File: src/rtl/sseg_pkg.sv
// Shared types and helpers for the 7-segment digit scanner.
// Holds the phase enum, the leading-zero mask helper and the parameter legality check.
package sseg_pkg;

    typedef enum logic {PH_BLANK, PH_SHOW} phase_t;

    localparam int MAX_DIGITS = 8;
    localparam int VW         = 4 * MAX_DIGITS;

    function automatic bit params_ok(input int n, input int div, input int blank);
        return (n >= 1) && (n <= MAX_DIGITS) && (div >= 2) && (blank >= 0) && (blank < div);
    endfunction

    // Bit d set when nibbles d..n-1 are all zero; bit 0 is never set.
    function automatic logic [MAX_DIGITS-1:0] lz_mask(input logic [VW-1:0] v, input int n);
        logic [MAX_DIGITS-1:0] m;
        logic                  zero_above;
        m          = '0;
        zero_above = 1'b1;
        for (int d = MAX_DIGITS - 1; d >= 1; d--) begin
            if (d < n) begin
                zero_above = zero_above & (v[d*4 +: 4] == 4'h0);
                m[d]       = zero_above;
            end
        end
        return m;
    endfunction

endpackage

File: src/rtl/sseg_tick_div.sv
// Per-digit period counter: counts 0..DIV-1 and flags the last cycle and the blanking window.
module sseg_tick_div #(
    parameter int DIV   = 50000,
    parameter int BLANK = 16,
    parameter int CW    = 16
) (
    input  logic clk,
    input  logic rst_n,
    output logic wrap,
    output logic in_blank
);

    logic [CW-1:0] cnt;

    assign wrap     = (cnt == CW'(DIV - 1));
    assign in_blank = (cnt < CW'(BLANK));

    always_ff @(posedge clk or negedge rst_n) begin
        if (!rst_n)    cnt <= '0;
        else if (wrap) cnt <= '0;
        else           cnt <= cnt + 1'b1;
    end

endmodule

File: src/rtl/sseg_scan.sv
// Time-multiplexed N-digit hex scanner feeding the sseg decoder and the digit commons.
// Values are staged on load and promoted to the shadow set only at frame boundaries.
module sseg_scan
    import sseg_pkg::*;
#(
    parameter int NUM_DIGITS   = 4,
    parameter int REFRESH_DIV  = 50000,
    parameter int BLANK_CYCLES = 16
) (
    input  logic                    clk,
    input  logic                    rst_n,
    input  logic                    load,
    input  logic [4*NUM_DIGITS-1:0] value,
    input  logic [NUM_DIGITS-1:0]   dp_mask,
    input  logic [NUM_DIGITS-1:0]   digit_en,
    input  logic                    lz_en,
    output logic                    sseg_en,
    output logic                    sseg_dp,
    output logic [3:0]              sseg_number,
    output logic [NUM_DIGITS-1:0]   digit_sel,
    output logic                    frame_done
);

    localparam int CW = (REFRESH_DIV > 1) ? $clog2(REFRESH_DIV) : 1;
    localparam int IW = (NUM_DIGITS > 1) ? $clog2(NUM_DIGITS) : 1;
    localparam logic [IW-1:0] LAST = IW'(NUM_DIGITS - 1);

    if (!params_ok(NUM_DIGITS, REFRESH_DIV, BLANK_CYCLES)) begin : g_bad_params
        $error("sseg_scan: illegal NUM_DIGITS/REFRESH_DIV/BLANK_CYCLES");
    end

    typedef struct packed {
        logic [NUM_DIGITS-1:0] sel;
        logic                  en;
        logic                  dp;
        logic [3:0]            num;
        logic                  done;
    } out_t;

    logic wrap, in_blank;

    sseg_tick_div #(.DIV(REFRESH_DIV), .BLANK(BLANK_CYCLES), .CW(CW)) u_div (
        .clk      (clk),
        .rst_n    (rst_n),
        .wrap     (wrap),
        .in_blank (in_blank)
    );

    // Enables are held inverted so the all-zero reset state means every digit is lit.
    logic [NUM_DIGITS-1:0][3:0] stg_val, sh_val;
    logic [NUM_DIGITS-1:0]      stg_dp, sh_dp, stg_dark, sh_dark;
    logic                       pending;
    logic [IW-1:0]              idx, idx_d;
    out_t                       out_q, out_d;
    phase_t                     phase;
    logic                       boundary;
    logic [MAX_DIGITS-1:0]      lz_all;
    logic [NUM_DIGITS-1:0]      lz;

    assign boundary = wrap && (idx == LAST);
    assign lz_all   = lz_mask(VW'(sh_val), NUM_DIGITS);
    assign lz       = lz_all[NUM_DIGITS-1:0];

    always_comb begin
        out_d = '0;
        idx_d = idx;
        phase = in_blank ? PH_BLANK : PH_SHOW;
        if (sh_dark[idx]) phase = PH_BLANK;
        if (phase == PH_SHOW) begin
            out_d.sel = NUM_DIGITS'(1) << idx;
            out_d.dp  = sh_dp[idx];
            if (!(lz_en && lz[idx])) begin
                out_d.en  = 1'b1;
                out_d.num = sh_val[idx];
            end
        end
        out_d.done = boundary;
        if (wrap) idx_d = (idx == LAST) ? '0 : idx + 1'b1;
    end

    always_ff @(posedge clk or negedge rst_n) begin
        if (!rst_n) begin
            out_q <= '0;
            idx   <= '0;
        end else begin
            out_q <= out_d;
            idx   <= idx_d;
        end
    end

    // A load landing on the boundary edge bypasses staging so it shows next frame.
    always_ff @(posedge clk or negedge rst_n) begin
        if (!rst_n) begin
            stg_val  <= '0;
            stg_dp   <= '0;
            stg_dark <= '0;
            sh_val   <= '0;
            sh_dp    <= '0;
            sh_dark  <= '0;
            pending  <= 1'b0;
        end else begin
            if (load) begin
                stg_val  <= value;
                stg_dp   <= dp_mask;
                stg_dark <= ~digit_en;
            end
            if (boundary) begin
                pending <= 1'b0;
                if (load) begin
                    sh_val  <= value;
                    sh_dp   <= dp_mask;
                    sh_dark <= ~digit_en;
                end else if (pending) begin
                    sh_val  <= stg_val;
                    sh_dp   <= stg_dp;
                    sh_dark <= stg_dark;
                end
            end else if (load) begin
                pending <= 1'b1;
            end
        end
    end

    assign digit_sel   = out_q.sel;
    assign sseg_en     = out_q.en;
    assign sseg_dp     = out_q.dp;
    assign sseg_number = out_q.num;
    assign frame_done  = out_q.done;

endmodule

File: config.mk
export PLATFORM = asap7
export DESIGN_NAME = sseg_scan
export DESIGN_NICKNAME = d
export VERILOG_FILES = /design/src/rtl/sseg_pkg.sv /design/src/rtl/sseg_tick_div.sv /design/src/rtl/sseg_scan.sv
export SDC_FILE = /design/constraint.sdc
export NUM_CORES = 1
export LEC_CHECK = 0
export BUFFER_PORTS_ARGS = -buffer_cell BUFx2_ASAP7_75t_R
export CAP_MARGIN = 20
export CORE_MARGIN = 3
export CORE_UTILIZATION = 55
export CORNER = BC
export CTS_CLUSTER_SIZE = 8
export DETAILED_ROUTE_END_ITERATION = 8
export GPL_ROUTABILITY_DRIVEN = 0
export HOLD_SLACK_MARGIN = 2.0
export MAX_ROUTING_LAYER = M5
export PLACE_DENSITY = 0.77
export SLEW_MARGIN = 0
export SYNTH_ARGS = -nofsm -noshare
export SYNTH_HDL_FRONTEND = slang
export SYNTH_HIERARCHICAL = 1
export SYNTH_MINIMUM_KEEP_SIZE = 0
export SYNTH_SLANG_ARGS = --single-unit
File: constraint.sdc
# times in ps, capacitances in fF
create_clock -name clk -period 440 [get_ports clk]
set_input_delay 88 -clock clk [delete_from_list [all_inputs] [get_ports clk]]
set_output_delay 88 -clock clk [all_outputs]
set_load 1 [all_outputs]
==> results.env, run 1 <==
GRT_PASS1_VIAS=2820
DETAIL_ROUTE.VIAS_PER_CELL=6.20
AREA_OF_THE_MAPPED_NETLIST_UM2=52.0
TOTAL_POWER_CONSUMPTION_uW=445
FINALCOREUTILIZATION=0.662
POWER.SWITCHING_uW=127
UNREPAIRED_SETUP_ENDPOINTS_AFTER_GLOBAL_ROUTING='false'
FINAL_SETUP_SKEW_PS=4.96
HOLD_FIX_BUFFERS_AT_CTS=0
SYNTH.YOSYS.SEQ_AREA_SHARE=0.569
COMBPWRFRAC=0.125
CHIPHEIGHT_UM=15.7
MAXIMUM_NUMBER_OF_PINS_ON_ONE_NET_BEFORE_GLOBAL_ROUTE_REPAIR=49
POST_CTS.RESIZED_INSTANCES=0
TIMING.MAX_SLEW.REL_SLACK=0.457
YOSYSWARNINGS=33
FMAX_MHz=3320
AREA_GROWTH_PCT=16.3
SLOWEST_STAGE='DFFASRHQNx1_ASAP7_75t_R'
CRITPATHMAXSTAGEDELAY_PS=58
HOLD_PATH.CLASS='flop to flop'
PATH_CELLS='OR3x1 -> OR2x2 -> OR4x1 -> INVx1 -> INVx1 -> AO211x2 -> NAND2x1 -> OA21x2'
DIE_WIDTH_UM=15.7
FINAL_SLEW_VIOL_COUNT=0
SETUP.WORST_PATH.END_CLASS='flop'
MIN_DELAY_PATH_DEPTH=1
WORST_EP_ARRIVAL_TIME_PS=335
FLOORPLAN.DIE_AREA_UM2=247
FINAL_CELL_MIX='DFFASRHQNx1_ASAP7_75t_R, TIEHIx1_ASAP7_75t_R, BUFx2_ASAP7_75t_R'
TIMING.RR.END='sh_val[13]'
PWR_DENSITY_CELL_mW_PER_MM2=7360
NUMBER_OF_CELL_INSTANCES_ON_THE_WORST_REGISTER_TO_REGISTER_PATH=8
SYNTH_CELLS=312
TIMING.FINAL.CRIT_SHARE=0.684
TRITONCTS='done'
PATH_BUF_INV=2
GRT_FIRST_PASS_WIRELENGTH_UM=1400
POST-ROUTE-DRC-COUNT=0
CLOCKROOTBUFFER='BUFx2_ASAP7_75t_R'
CTS.PATH.MAX_BUFFERS=2
REG2REG_FROM='u_div/cnt[0]'
CLK_LATENCY_PS=48
CORE_AREA_UM2=91.3
DETAILEDROUTE.FIRSTPASSITERATIONCOUNT=4
TOTAL_VIA_COUNT_AFTER_DETAILED_ROUTING=3088
TRITONCTS_BUFFERS=9
WORST_HOLD_SLACK_PS=37.6
TIMING_WORST_SLEW_PIN_VALUE_PS=174
TIMING.FINAL.CRIT_PERIOD_PS=301
PLACE.PORT_BUFFERS=38
DRT_WL_TOTAL_UM=859
CLK_TRANSITION_REPORTED_PATHS_PS=28
POWER_FRAC_SEQ=0.495
TOTAL_NUMBER_OF_NETS_IN_THE_FINAL_DESIGN=452
YS_TYPES=30
ASYNC_RESET_FF_FRAC=1.00
DETAILEDPLACEMENTHPWL_UM=648
DETAIL_ROUTE.ITER0.VIOLATIONS=58
VDD_IR_DROP_MAX_V=0.00206
WHS_ENDPOINT='stg_dark[0]'
FINAL_LAYOUT_SIZE_SUFFIX_GT1_FRAC=0.299
WORSTSETUPPATHTYPE='flop to flop'
CRITPATHLAUNCHTYPE='flop'
MAXCAPVIOLATIONS=0
ANTENNA_VIOLATING_NETS_POST_ROUTE=0
REPORT.FINAL.HOLD_VIOL_COUNT=0
START_UTIL=0.569
POWER.SHARE.CLOCK=0.380
WORSTPATHMAXFANOUT=48
CP.REQUIRED_PS=474
AVGROUTEDWIREPERCELL_UM=1.72
POSTSYNTHAREAPERCELL_UM2=0.167
GR-TOTAL-OVERFLOW=0
CORE_ROWS=35
SETUP_VIOL=0
NETSWITCHINGFRACTION=0.285
CTS_MAX_LEVEL=3
GRTUSAGETOTAL=0.0564
YOSYS_MOST_USED_DFF='DFFASRHQNx1_ASAP7_75t_R'
ANTENNA-DIODE-COUNT=0
WORST_HOLD_STARTPOINT='stg_dark[0]'
SYNTH_SEQ_CELLS=78
FLOORPLAN.IO_PINS=39
POWER.LEAKAGE_uW=0.0268
RESULT_OF_THE_RUN='finished, final reports clean'
REG2REG_SETUP_SLACK_PS=139
TIMING.SETUP.TNS_PS=0
CRITICAL-PATH-TOP-DELAY-FAMILY='simple AND/OR/NAND/NOR gates'
SETUP_SLACK_PS=139
PRE_CTS_SLACK_PS=154
NUM_CLOCK_SINKS=78
POSTCTSSETUPREPAIRBUFS=0
PATH_COMMON_CELL='INVx1_ASAP7_75t_R'
INTERNAL_POWER_uW=318
[stage by stage]
step | std cells | instance area (µm²)
global route | 498 | 60.5
floorplan | 388 | 55.3
finish | 498 | 60.5
detailed placement | 483 | 58.8
CTS | 498 | 60.5
global placement | 481 | 58.2
[synth_stat cells (4+ instances only)]
| master | number | area share |
|---|---|---|
| XOR2x2_ASAP7_75t_R | 8 | 0.025 |
| AND5x1_ASAP7_75t_R | 4 | 0.0090 |
| BUFx2_ASAP7_75t_R | 7 | 0.0098 |
| INVx1_ASAP7_75t_R | 25 | 0.021 |
| AND2x2_ASAP7_75t_R | 8 | 0.013 |
| DFFASRHQNx1_ASAP7_75t_R | 78 | 0.57 |
| OA21x2_ASAP7_75t_R | 31 | 0.061 |
| BUFx3_ASAP7_75t_R | 4 | 0.0067 |
| AND3x1_ASAP7_75t_R | 4 | 0.0067 |
| OAI21x1_ASAP7_75t_R | 7 | 0.016 |
| NAND2x1_ASAP7_75t_R | 35 | 0.059 |
| AOI21x1_ASAP7_75t_R | 6 | 0.013 |
| NOR2x1_ASAP7_75t_R | 22 | 0.037 |
| OA211x2_ASAP7_75t_R | 12 | 0.027 |
| AO21x1_ASAP7_75t_R | 21 | 0.035 |
| OR3x1_ASAP7_75t_R | 7 | 0.012 |
| OR4x1_ASAP7_75t_R | 7 | 0.014 |
[layout make-up]
type                    instances  area [µm²]
fillers                       466        30.9
multi-input cells             187        18.9
clock buffers                  13        1.47
inverters                      28        1.33
flip-flops and latches         78        29.6
repair buffers                 42        3.59
tie cells                      78        3.41
well taps                      70        2.04
clock inverters                 2       0.146
[worst max path at each step]
stage          cells past startpoint    startpoint    endpoint
2_1_floorplan                      9  u_div/cnt[0]  sh_dark[0]
3_3_place_gp                       8  u_div/cnt[0]   sh_val[6]
3_5_place_dp                       8  u_div/cnt[0]   sh_val[3]
4_1_cts                            8  u_div/cnt[0]   sh_val[4]
5_1_grt                            8  u_div/cnt[0]  sh_val[13]
6_report                           8  u_div/cnt[0]  sh_val[13]
[registers in the layout (all words and copies together), names as in the netlist]
| name | flops |
|---|---|
| stg_dp | 4 |
| digit_sel | 4 |
| sseg_dp | 1 |
| idx | 2 |
| stg_val | 16 |
| sh_dp | 4 |
| sseg_number | 4 |
| stg_dark | 4 |
| u_div/cnt | 16 |
| frame_done | 1 |
| pending | 1 |
| sh_dark | 4 |
| sseg_en | 1 |
| sh_val | 16 |
[logic make-up after synthesis]
group / after synthesis / share of synthesized area
xor gates and xnor gates: 9 / 0.0278
AOI/OAI and AO/OA: 78 / 0.157
other: 2 / 0.00168
buffers and inverters: 45 / 0.0656
and+or+nand+nor: 100 / 0.179
DFF: 78 / 0.569
[layer usage]
layer  routed length [µm]  global-route usage  up-vias
M1                      -                   -     1182
M2                    321              0.0966     1735
M6                      0                   -        0
M3                    394              0.0760      139
M5                     49              0.0216        0
M4                     92              0.0200       32
M7                      0                   -        -
[power groups by stage]
| stage | combinational (µW) | clock, µW | sequential (µW) |
|---|---|---|---|
| 3_3_place_gp | 52.2 | 0 | 227 |
| 2_1_floorplan | 39.7 | 0 | 225 |
| 3_5_place_dp | 55.3 | 0 | 226 |
| 4_1_cts | 55.5 | 171 | 220 |
| 5_1_grt | 59.1 | 178 | 221 |
| 6_report | 55.6 | 169 | 220 |
Power figures use the tool's default switching activity.
==> inputs of run 2 (changes only) <==
- clock period: 440 -> 290 ps (I/O delays scaled with it)
==> results.env, run 2 (synthesis results as in run 1) <==
RESULT_OF_THE_RUN='finished, final reports clean'
VDD_IR_DROP_MAX_V=0.00292  # +42%
FLOORPLAN.DIE_AREA_UM2=247  # unchanged
COMBPWRFRAC=0.121  # -0.004
PWR_DENSITY_CELL_mW_PER_MM2=11100  # +51%
TOTAL_POWER_CONSUMPTION_uW=671  # +51%
FINAL_LAYOUT_SIZE_SUFFIX_GT1_FRAC=0.307  # +0.00809
CTS_MAX_LEVEL=3  # unchanged
CLK_LATENCY_PS=48  # about the same
DIE_WIDTH_UM=15.7  # unchanged
FINAL_CELL_MIX='DFFASRHQNx1_ASAP7_75t_R, TIEHIx1_ASAP7_75t_R, BUFx2_ASAP7_75t_R'
MAXCAPVIOLATIONS=0  # unchanged
UNREPAIRED_SETUP_ENDPOINTS_AFTER_GLOBAL_ROUTING='false'
HOLD_PATH.CLASS='primary input to flop'
TIMING.FINAL.CRIT_SHARE=0.910  # +0.225
INTERNAL_POWER_uW=470  # +48%
CORE_ROWS=35  # unchanged
LARGESTREGISTERS='sh_val: 16 flops, stg_val: 16 flops, u_div/cnt: 16 flops'
START_UTIL=0.569  # unchanged
ANTENNA_VIOLATING_NETS_POST_ROUTE=0  # unchanged
NETSWITCHINGFRACTION=0.300  # +0.0147
TIMING.MAX_SLEW.REL_SLACK=0.624  # +0.167
CLK_TRANSITION_REPORTED_PATHS_PS=29  # about the same
TIMING.FINAL.CRIT_PERIOD_PS=264  # -37.4 ps
FINAL.FILL_COUNT=501  # +7.5%
POSTCTSSETUPREPAIRBUFS=0  # unchanged
GRT_PASS1_VIAS=2812  # -0.28%
GRTUSAGETOTAL=0.0552  # -0.00111
DRT_WL_TOTAL_UM=847  # -1.4%
GRT_FIRST_PASS_WIRELENGTH_UM=1370  # -2.0%
CTS.PATH.MAX_BUFFERS=2  # unchanged
AREA_GROWTH_PCT=16.3  # unchanged
TOTAL_NUMBER_OF_NETS_IN_THE_FINAL_DESIGN=456  # +0.88%
WORST_EP_ARRIVAL_TIME_PS=298  # -37 ps
AVGROUTEDWIREPERCELL_UM=1.68  # -2.4%
FINAL_SLEW_VIOL_COUNT=0  # unchanged
ANTENNA-DIODE-COUNT=0  # unchanged
REPORT.FINAL.HOLD_VIOL_COUNT=0  # unchanged
DETAILEDROUTE.FIRSTPASSITERATIONCOUNT=4  # unchanged
TRITONCTS='done'
DETAIL_ROUTE.ITER0.VIOLATIONS=56  # -3.4%
TOTAL_VIA_COUNT_AFTER_DETAILED_ROUTING=3128  # +1.3%
POST-ROUTE-DRC-COUNT=0  # unchanged
WORSTPATHMAXFANOUT=12  # -75%
TIMING.SETUP.TNS_PS=0  # unchanged
PLACED_AREA_UM2=58.8  # unchanged
NUM_CLOCK_SINKS=78  # unchanged
TIMING_WORST_SLEW_PIN_VALUE_PS=120  # -53.3 ps
CP.REQUIRED_PS=324  # -149 ps
FMAX_MHz=3790  # +14%
TRITONCTS_BUFFERS=9  # unchanged
CHIPHEIGHT_UM=15.7  # unchanged
MAXIMUM_NUMBER_OF_PINS_ON_ONE_NET_BEFORE_GLOBAL_ROUTE_REPAIR=45  # -8.2%
DETAIL_ROUTE.VIAS_PER_CELL=6.22  # +0.29%
DETAILEDPLACEMENTHPWL_UM=629  # -2.9%
SETUP.WORST_PATH.END_CLASS='flop'
POWER.LEAKAGE_uW=0.0272  # +1.5%
POST_CTS.RESIZED_INSTANCES=0  # unchanged
FINAL_SETUP_SKEW_PS=4.39  # -0.576 ps
POWER.SWITCHING_uW=201  # +59%
CORE_AREA_UM2=91.3  # unchanged
HOLD_FIX_BUFFERS_AT_CTS=0  # unchanged
CLOCKROOTBUFFER='BUFx2_ASAP7_75t_R'
POWER_FRAC_SEQ=0.498  # +0.003
LAYOUT.CELL_AREA.NON_FILLER_UM2=60.5  # unchanged
GR-TOTAL-OVERFLOW=0  # unchanged
POWER.SHARE.CLOCK=0.381  # about the same
CRITPATHLAUNCHTYPE='flop'
SETUP_VIOL=0  # unchanged
FLOORPLAN.IO_PINS=39  # unchanged
WORSTSETUPPATHTYPE='flop to flop'
PLACE.PORT_BUFFERS=38  # unchanged
FINALCOREUTILIZATION=0.662  # unchanged
[run 2: changes by cell type in the layout (fill, tap and decap cells not counted)]
| cell | before | now |
|---|---|---|
| BUFx6f_ASAP7_75t_R | 0 | 2 |
| BUFx16f_ASAP7_75t_R | 2 | 0 |
| BUFx3_ASAP7_75t_R | 2 | 6 |
| INVx3_ASAP7_75t_R | 2 | 3 |
| INVx5_ASAP7_75t_R | 0 | 1 |
| BUFx8_ASAP7_75t_R | 2 | 1 |
[run 2: path summary, 6_finish.rpt]
check                      cells after the start  slack, ps          end    startpoint
max reg2reg                                    9         26    sh_val[9]  u_div/cnt[0]
max                                            9         26    sh_val[9]  u_div/cnt[0]
min in group asynchronous                      1         25   stg_val[8]         rst_n
min reg2reg                                    1         38  stg_dark[2]   stg_dark[2]
max in group asynchronous                      2        186  stg_dark[1]         rst_n
min                                            2         19   stg_val[4]      value[4]
[run 2: critical path, stage by stage, from the launching register on]
cell	delay, ps
DFFASRHQNx1_ASAP7_75t_R	58
OR3x1_ASAP7_75t_R	30
OR2x2_ASAP7_75t_R	22
OR4x1_ASAP7_75t_R	26
INVx1_ASAP7_75t_R	12
INVx1_ASAP7_75t_R	10
AO211x2_ASAP7_75t_R	31
BUFx3_ASAP7_75t_R	29
NAND2x1_ASAP7_75t_R	12
OA21x2_ASAP7_75t_R	17
[run 2: routing by layer]
layer / track usage / vias to the layer above / routed length (µm)
M6: - / 0 / 0
M1: - / 1191 / -
M4: 0.0207 / 38 / 93
M7: - / - / 0
M3: 0.0703 / 176 / 368
M5: 0.0211 / 0 / 49
M2: 0.0986 / 1723 / 335
[run 2: area by class of cell]
class / count / area [µm²] / share of cell area
multi-input cells: 187 / 18.9 / 0.313
clock inverters: 4 / 0.321 / 0.00531
tie cells: 78 / 3.41 / 0.0564
well taps: 70 / 2.04 / 0.0338
flip-flops and latches: 78 / 29.6 / 0.489
inverters: 28 / 1.33 / 0.0219
clock buffers: 12 / 1.30 / 0.0215
repair buffers: 46 / 3.59 / 0.0593
[run 2: metrics by stage]
stage | hold slack, ps | setup WS [ps] | std cells
6_report | 19.4 | 26.2 | 503
5_1_grt | 15.1 | 19.4 | 503
4_1_cts | 18.6 | 29.7 | 503
3_5_place_dp | 37.7 | 34.4 | 487
3_3_place_gp | 37.6 | 38.9 | 487
2_1_floorplan | 36.3 | 57.9 | 388
[run 2: power by group through the flow]
stage | logic (µW) | registers [µW] | clock network, µW
2_1_floorplan | 60.3 | 341 | 0
3_5_place_dp | 81.1 | 343 | 0
3_3_place_gp | 80.5 | 343 | 0
5_1_grt | 86.7 | 335 | 270
6_report | 81.3 | 334 | 256
4_1_cts | 81.3 | 334 | 258
==> inputs of run 3 (changes only) <==
- clock period: 290 -> 330 ps (I/O delays scaled with it)
==> results.env, run 3 (synthesis results as in run 1) <==
RESULT_OF_THE_RUN='finished, final reports clean'
DETAILEDROUTE.FIRSTPASSITERATIONCOUNT=3  # -1
CTS_MAX_LEVEL=3  # unchanged
FINALCOREUTILIZATION=0.658  # -0.00383
TIMING.RR.END='sh_dark[2]'
FLOORPLAN.DIE_AREA_UM2=247  # unchanged
GRT_M2_USAGE=0.0947  # -0.00388
FMAX_MHz=3660  # -3.6%
VDD_IR_DROP_MAX_V=0.00285  # -2.3%
WORSTSETUPPATHTYPE='flop to flop'
STDCELL_COUNT=500  # -0.60%
GLOBALROUTEM3UTIL=0.0727  # +0.00241
POWER.LEAKAGE_uW=0.0267  # -2.1%
FINAL_LAYOUT_SIZE_SUFFIX_GT1_FRAC=0.302  # -0.00483
DRT-M2-WL_UM=339  # +1.2%
START_UTIL=0.569  # unchanged
MAXCAPVIOLATIONS=0  # unchanged
ANTENNA-DIODE-COUNT=0  # unchanged
CORE_ROWS=35  # unchanged
NUMBER_OF_CELL_INSTANCES_ON_THE_WORST_REGISTER_TO_REGISTER_PATH=9  # unchanged
ROUTED-WL-M4_UM=80  # -14%
GRT_PASS1_VIAS=2773  # -1.4%
TRITONCTS='done'
GR-TOTAL-OVERFLOW=0  # unchanged
CLOCKROOTBUFFER='BUFx2_ASAP7_75t_R'
WHS_ENDPOINT='stg_val[15]'
WORST_EP_ARRIVAL_TIME_PS=307  # +9 ps
PLACED_AREA_UM2=58.6  # -0.45%
LARGESTREGISTERS='sh_val: 16 flops, stg_val: 16 flops, u_div/cnt: 16 flops'
TRITONCTS_BUFFERS=9  # unchanged
TIMING.FINAL.CRIT_SHARE=0.829  # -0.0806
ANTENNA_VIOLATING_NETS_POST_ROUTE=0  # unchanged
POSTCTSSETUPREPAIRBUFS=0  # unchanged
GRT_BUSIEST_LAYER='M2'
PLACED_CELLS_INCL_TAPS=484  # -0.62%
DETAIL_ROUTE.ITER0.VIOLATIONS=116  # +110%
REPORT.FINAL.HOLD_VIOL_COUNT=0  # unchanged
DIE_WIDTH_UM=15.7  # unchanged
DETAILEDPLACEMENTHPWL_UM=641  # +1.9%
UNREPAIRED_SETUP_ENDPOINTS_AFTER_GLOBAL_ROUTING='false'
SETUP.WORST_PATH.END_CLASS='flop'
M3_LENGTH_UM=380  # +3.3%
AREA_GROWTH_PCT=15.7
CORE_AREA_UM2=91.3  # unchanged
WORST_HOLD_STARTPOINT='value[15]'
SETUP_SLACK_PS=56.4  # +30.2 ps
FINAL.FILL_COUNT=475  # -5.2%
WORSTPATHMAXFANOUT=16  # +4
TIMING.MAX_SLEW.REL_SLACK=0.621  # -0.00275
TOTAL_VIA_COUNT_AFTER_DETAILED_ROUTING=3040  # -2.8%
DRT_WL_TOTAL_UM=845  # -0.24%
TIMING.FINAL.CRIT_PERIOD_PS=274  # +9.80 ps
LAYOUT.AREA.SEQ_UM2=29.6  # unchanged
AVGROUTEDWIREPERCELL_UM=1.69  # +0.36%
GRT_FIRST_PASS_WIRELENGTH_UM=1370  # -0.51%
SETUP_VIOL=0  # unchanged
FINAL_SETUP_SKEW_PS=5.27  # +0.880 ps
MIN_DELAY_PATH_DEPTH=2  # unchanged
DETAIL_ROUTE.VIAS_PER_CELL=6.08  # -2.2%
LAYOUT.CELL_AREA.NON_FILLER_UM2=60.1  # -0.58%
CP.REQUIRED_PS=364  # +40 ps
FLOORPLAN.IO_PINS=39  # unchanged
FINAL_CELL_MIX='DFFASRHQNx1_ASAP7_75t_R, TIEHIx1_ASAP7_75t_R, BUFx2_ASAP7_75t_R'
MULTI_INPUT_AREA_UM2=18.9  # unchanged
MAXIMUM_NUMBER_OF_PINS_ON_ONE_NET_BEFORE_GLOBAL_ROUTE_REPAIR=46  # +2.2%
TIMING_WORST_SLEW_PIN_VALUE_PS=121  # +0.880 ps
POST_CTS.RESIZED_INSTANCES=0  # unchanged
NUM_CLOCK_SINKS=78  # unchanged
HOLD_FIX_BUFFERS_AT_CTS=0  # unchanged
CRITPATHLAUNCHTYPE='flop'
GRTUSAGETOTAL=0.0543  # -0.000939
GLOBALROUTEM4UTIL=0.0203  # -0.000475
TIMING.SETUP.TNS_PS=0  # unchanged
HOLD_PATH.CLASS='primary input to flop'
CHIPHEIGHT_UM=15.7  # unchanged
TOTAL_NUMBER_OF_NETS_IN_THE_FINAL_DESIGN=453  # -0.66%
FINAL_SLEW_VIOL_COUNT=0  # unchanged
REG2REG_FROM='u_div/cnt[0]'
PWR_DENSITY_CELL_mW_PER_MM2=9640  # -13%
CLK_LATENCY_PS=48  # about the same
POST-ROUTE-DRC-COUNT=0  # unchanged
REG2REG_SETUP_SLACK_PS=56  # +30 ps
CLK_TRANSITION_REPORTED_PATHS_PS=30  # about the same
CTS.PATH.MAX_BUFFERS=2  # unchanged
PLACE.PORT_BUFFERS=38  # unchanged
PRE_CTS_SLACK_PS=66.8  # +32.5 ps
[run 3: worst max path at each step]
stage | startpoint | endpoint | slack (ps) | cells past startpoint
after floorplan | u_div/cnt[0] | sh_dark[0] | 98 | 9
after global placement | u_div/cnt[0] | sh_dark[0] | 68 | 9
after detailed placement | u_div/cnt[0] | sh_dp[1] | 67 | 9
after CTS | u_div/cnt[0] | sh_dp[2] | 60 | 9
after global routing | u_div/cnt[0] | sh_dark[2] | 50 | 9
final | u_div/cnt[0] | sh_dark[2] | 56 | 9
[run 3: critical path, stage by stage (launching register included)]
cell and delay [ps]:
DFFASRHQNx1_ASAP7_75t_R 59, OR3x1_ASAP7_75t_R 30, OR2x2_ASAP7_75t_R 22, OR4x1_ASAP7_75t_R 26, INVx1_ASAP7_75t_R 12, INVx1_ASAP7_75t_R 10
AO211x2_ASAP7_75t_R 33, BUFx3_ASAP7_75t_R 33, NAND2x1_ASAP7_75t_R 12, OA21x2_ASAP7_75t_R 16
[run 3: final cells by class]
| cell class | count | area share |
|---|---|---|
| clock inverters | 4 | 0.00558 |
| inverters | 28 | 0.0221 |
| tie cells | 78 | 0.0568 |
| flip-flops and latches | 78 | 0.492 |
| well taps | 70 | 0.0340 |
| repair buffers | 43 | 0.0553 |
| multi-input cells | 187 | 0.315 |
| clock buffers | 12 | 0.0199 |
[run 3: metal layers]
metal | vias up | share of wire
M7 | - | 0
M6 | 0 | 0
M5 | 0 | 0.052
M4 | 28 | 0.095
M3 | 119 | 0.45
M2 | 1708 | 0.40
M1 | 1185 | -
[run 3: per-stage QoR]
stage | power, µW | hold slack [ps]
2_1_floorplan | 353 | 36.3
3_3_place_gp | 372 | 37.4
3_5_place_dp | 373 | 37.7
4_1_cts | 581 | 27.3
5_1_grt | 596 | 24.4
6_report | 580 | 28.8
[run 3: where the power goes]
part / switching (µW) / internal (µW)
Clock: 125 / 89.3
Combinational: 38.4 / 33.0
Sequential: 12.1 / 281
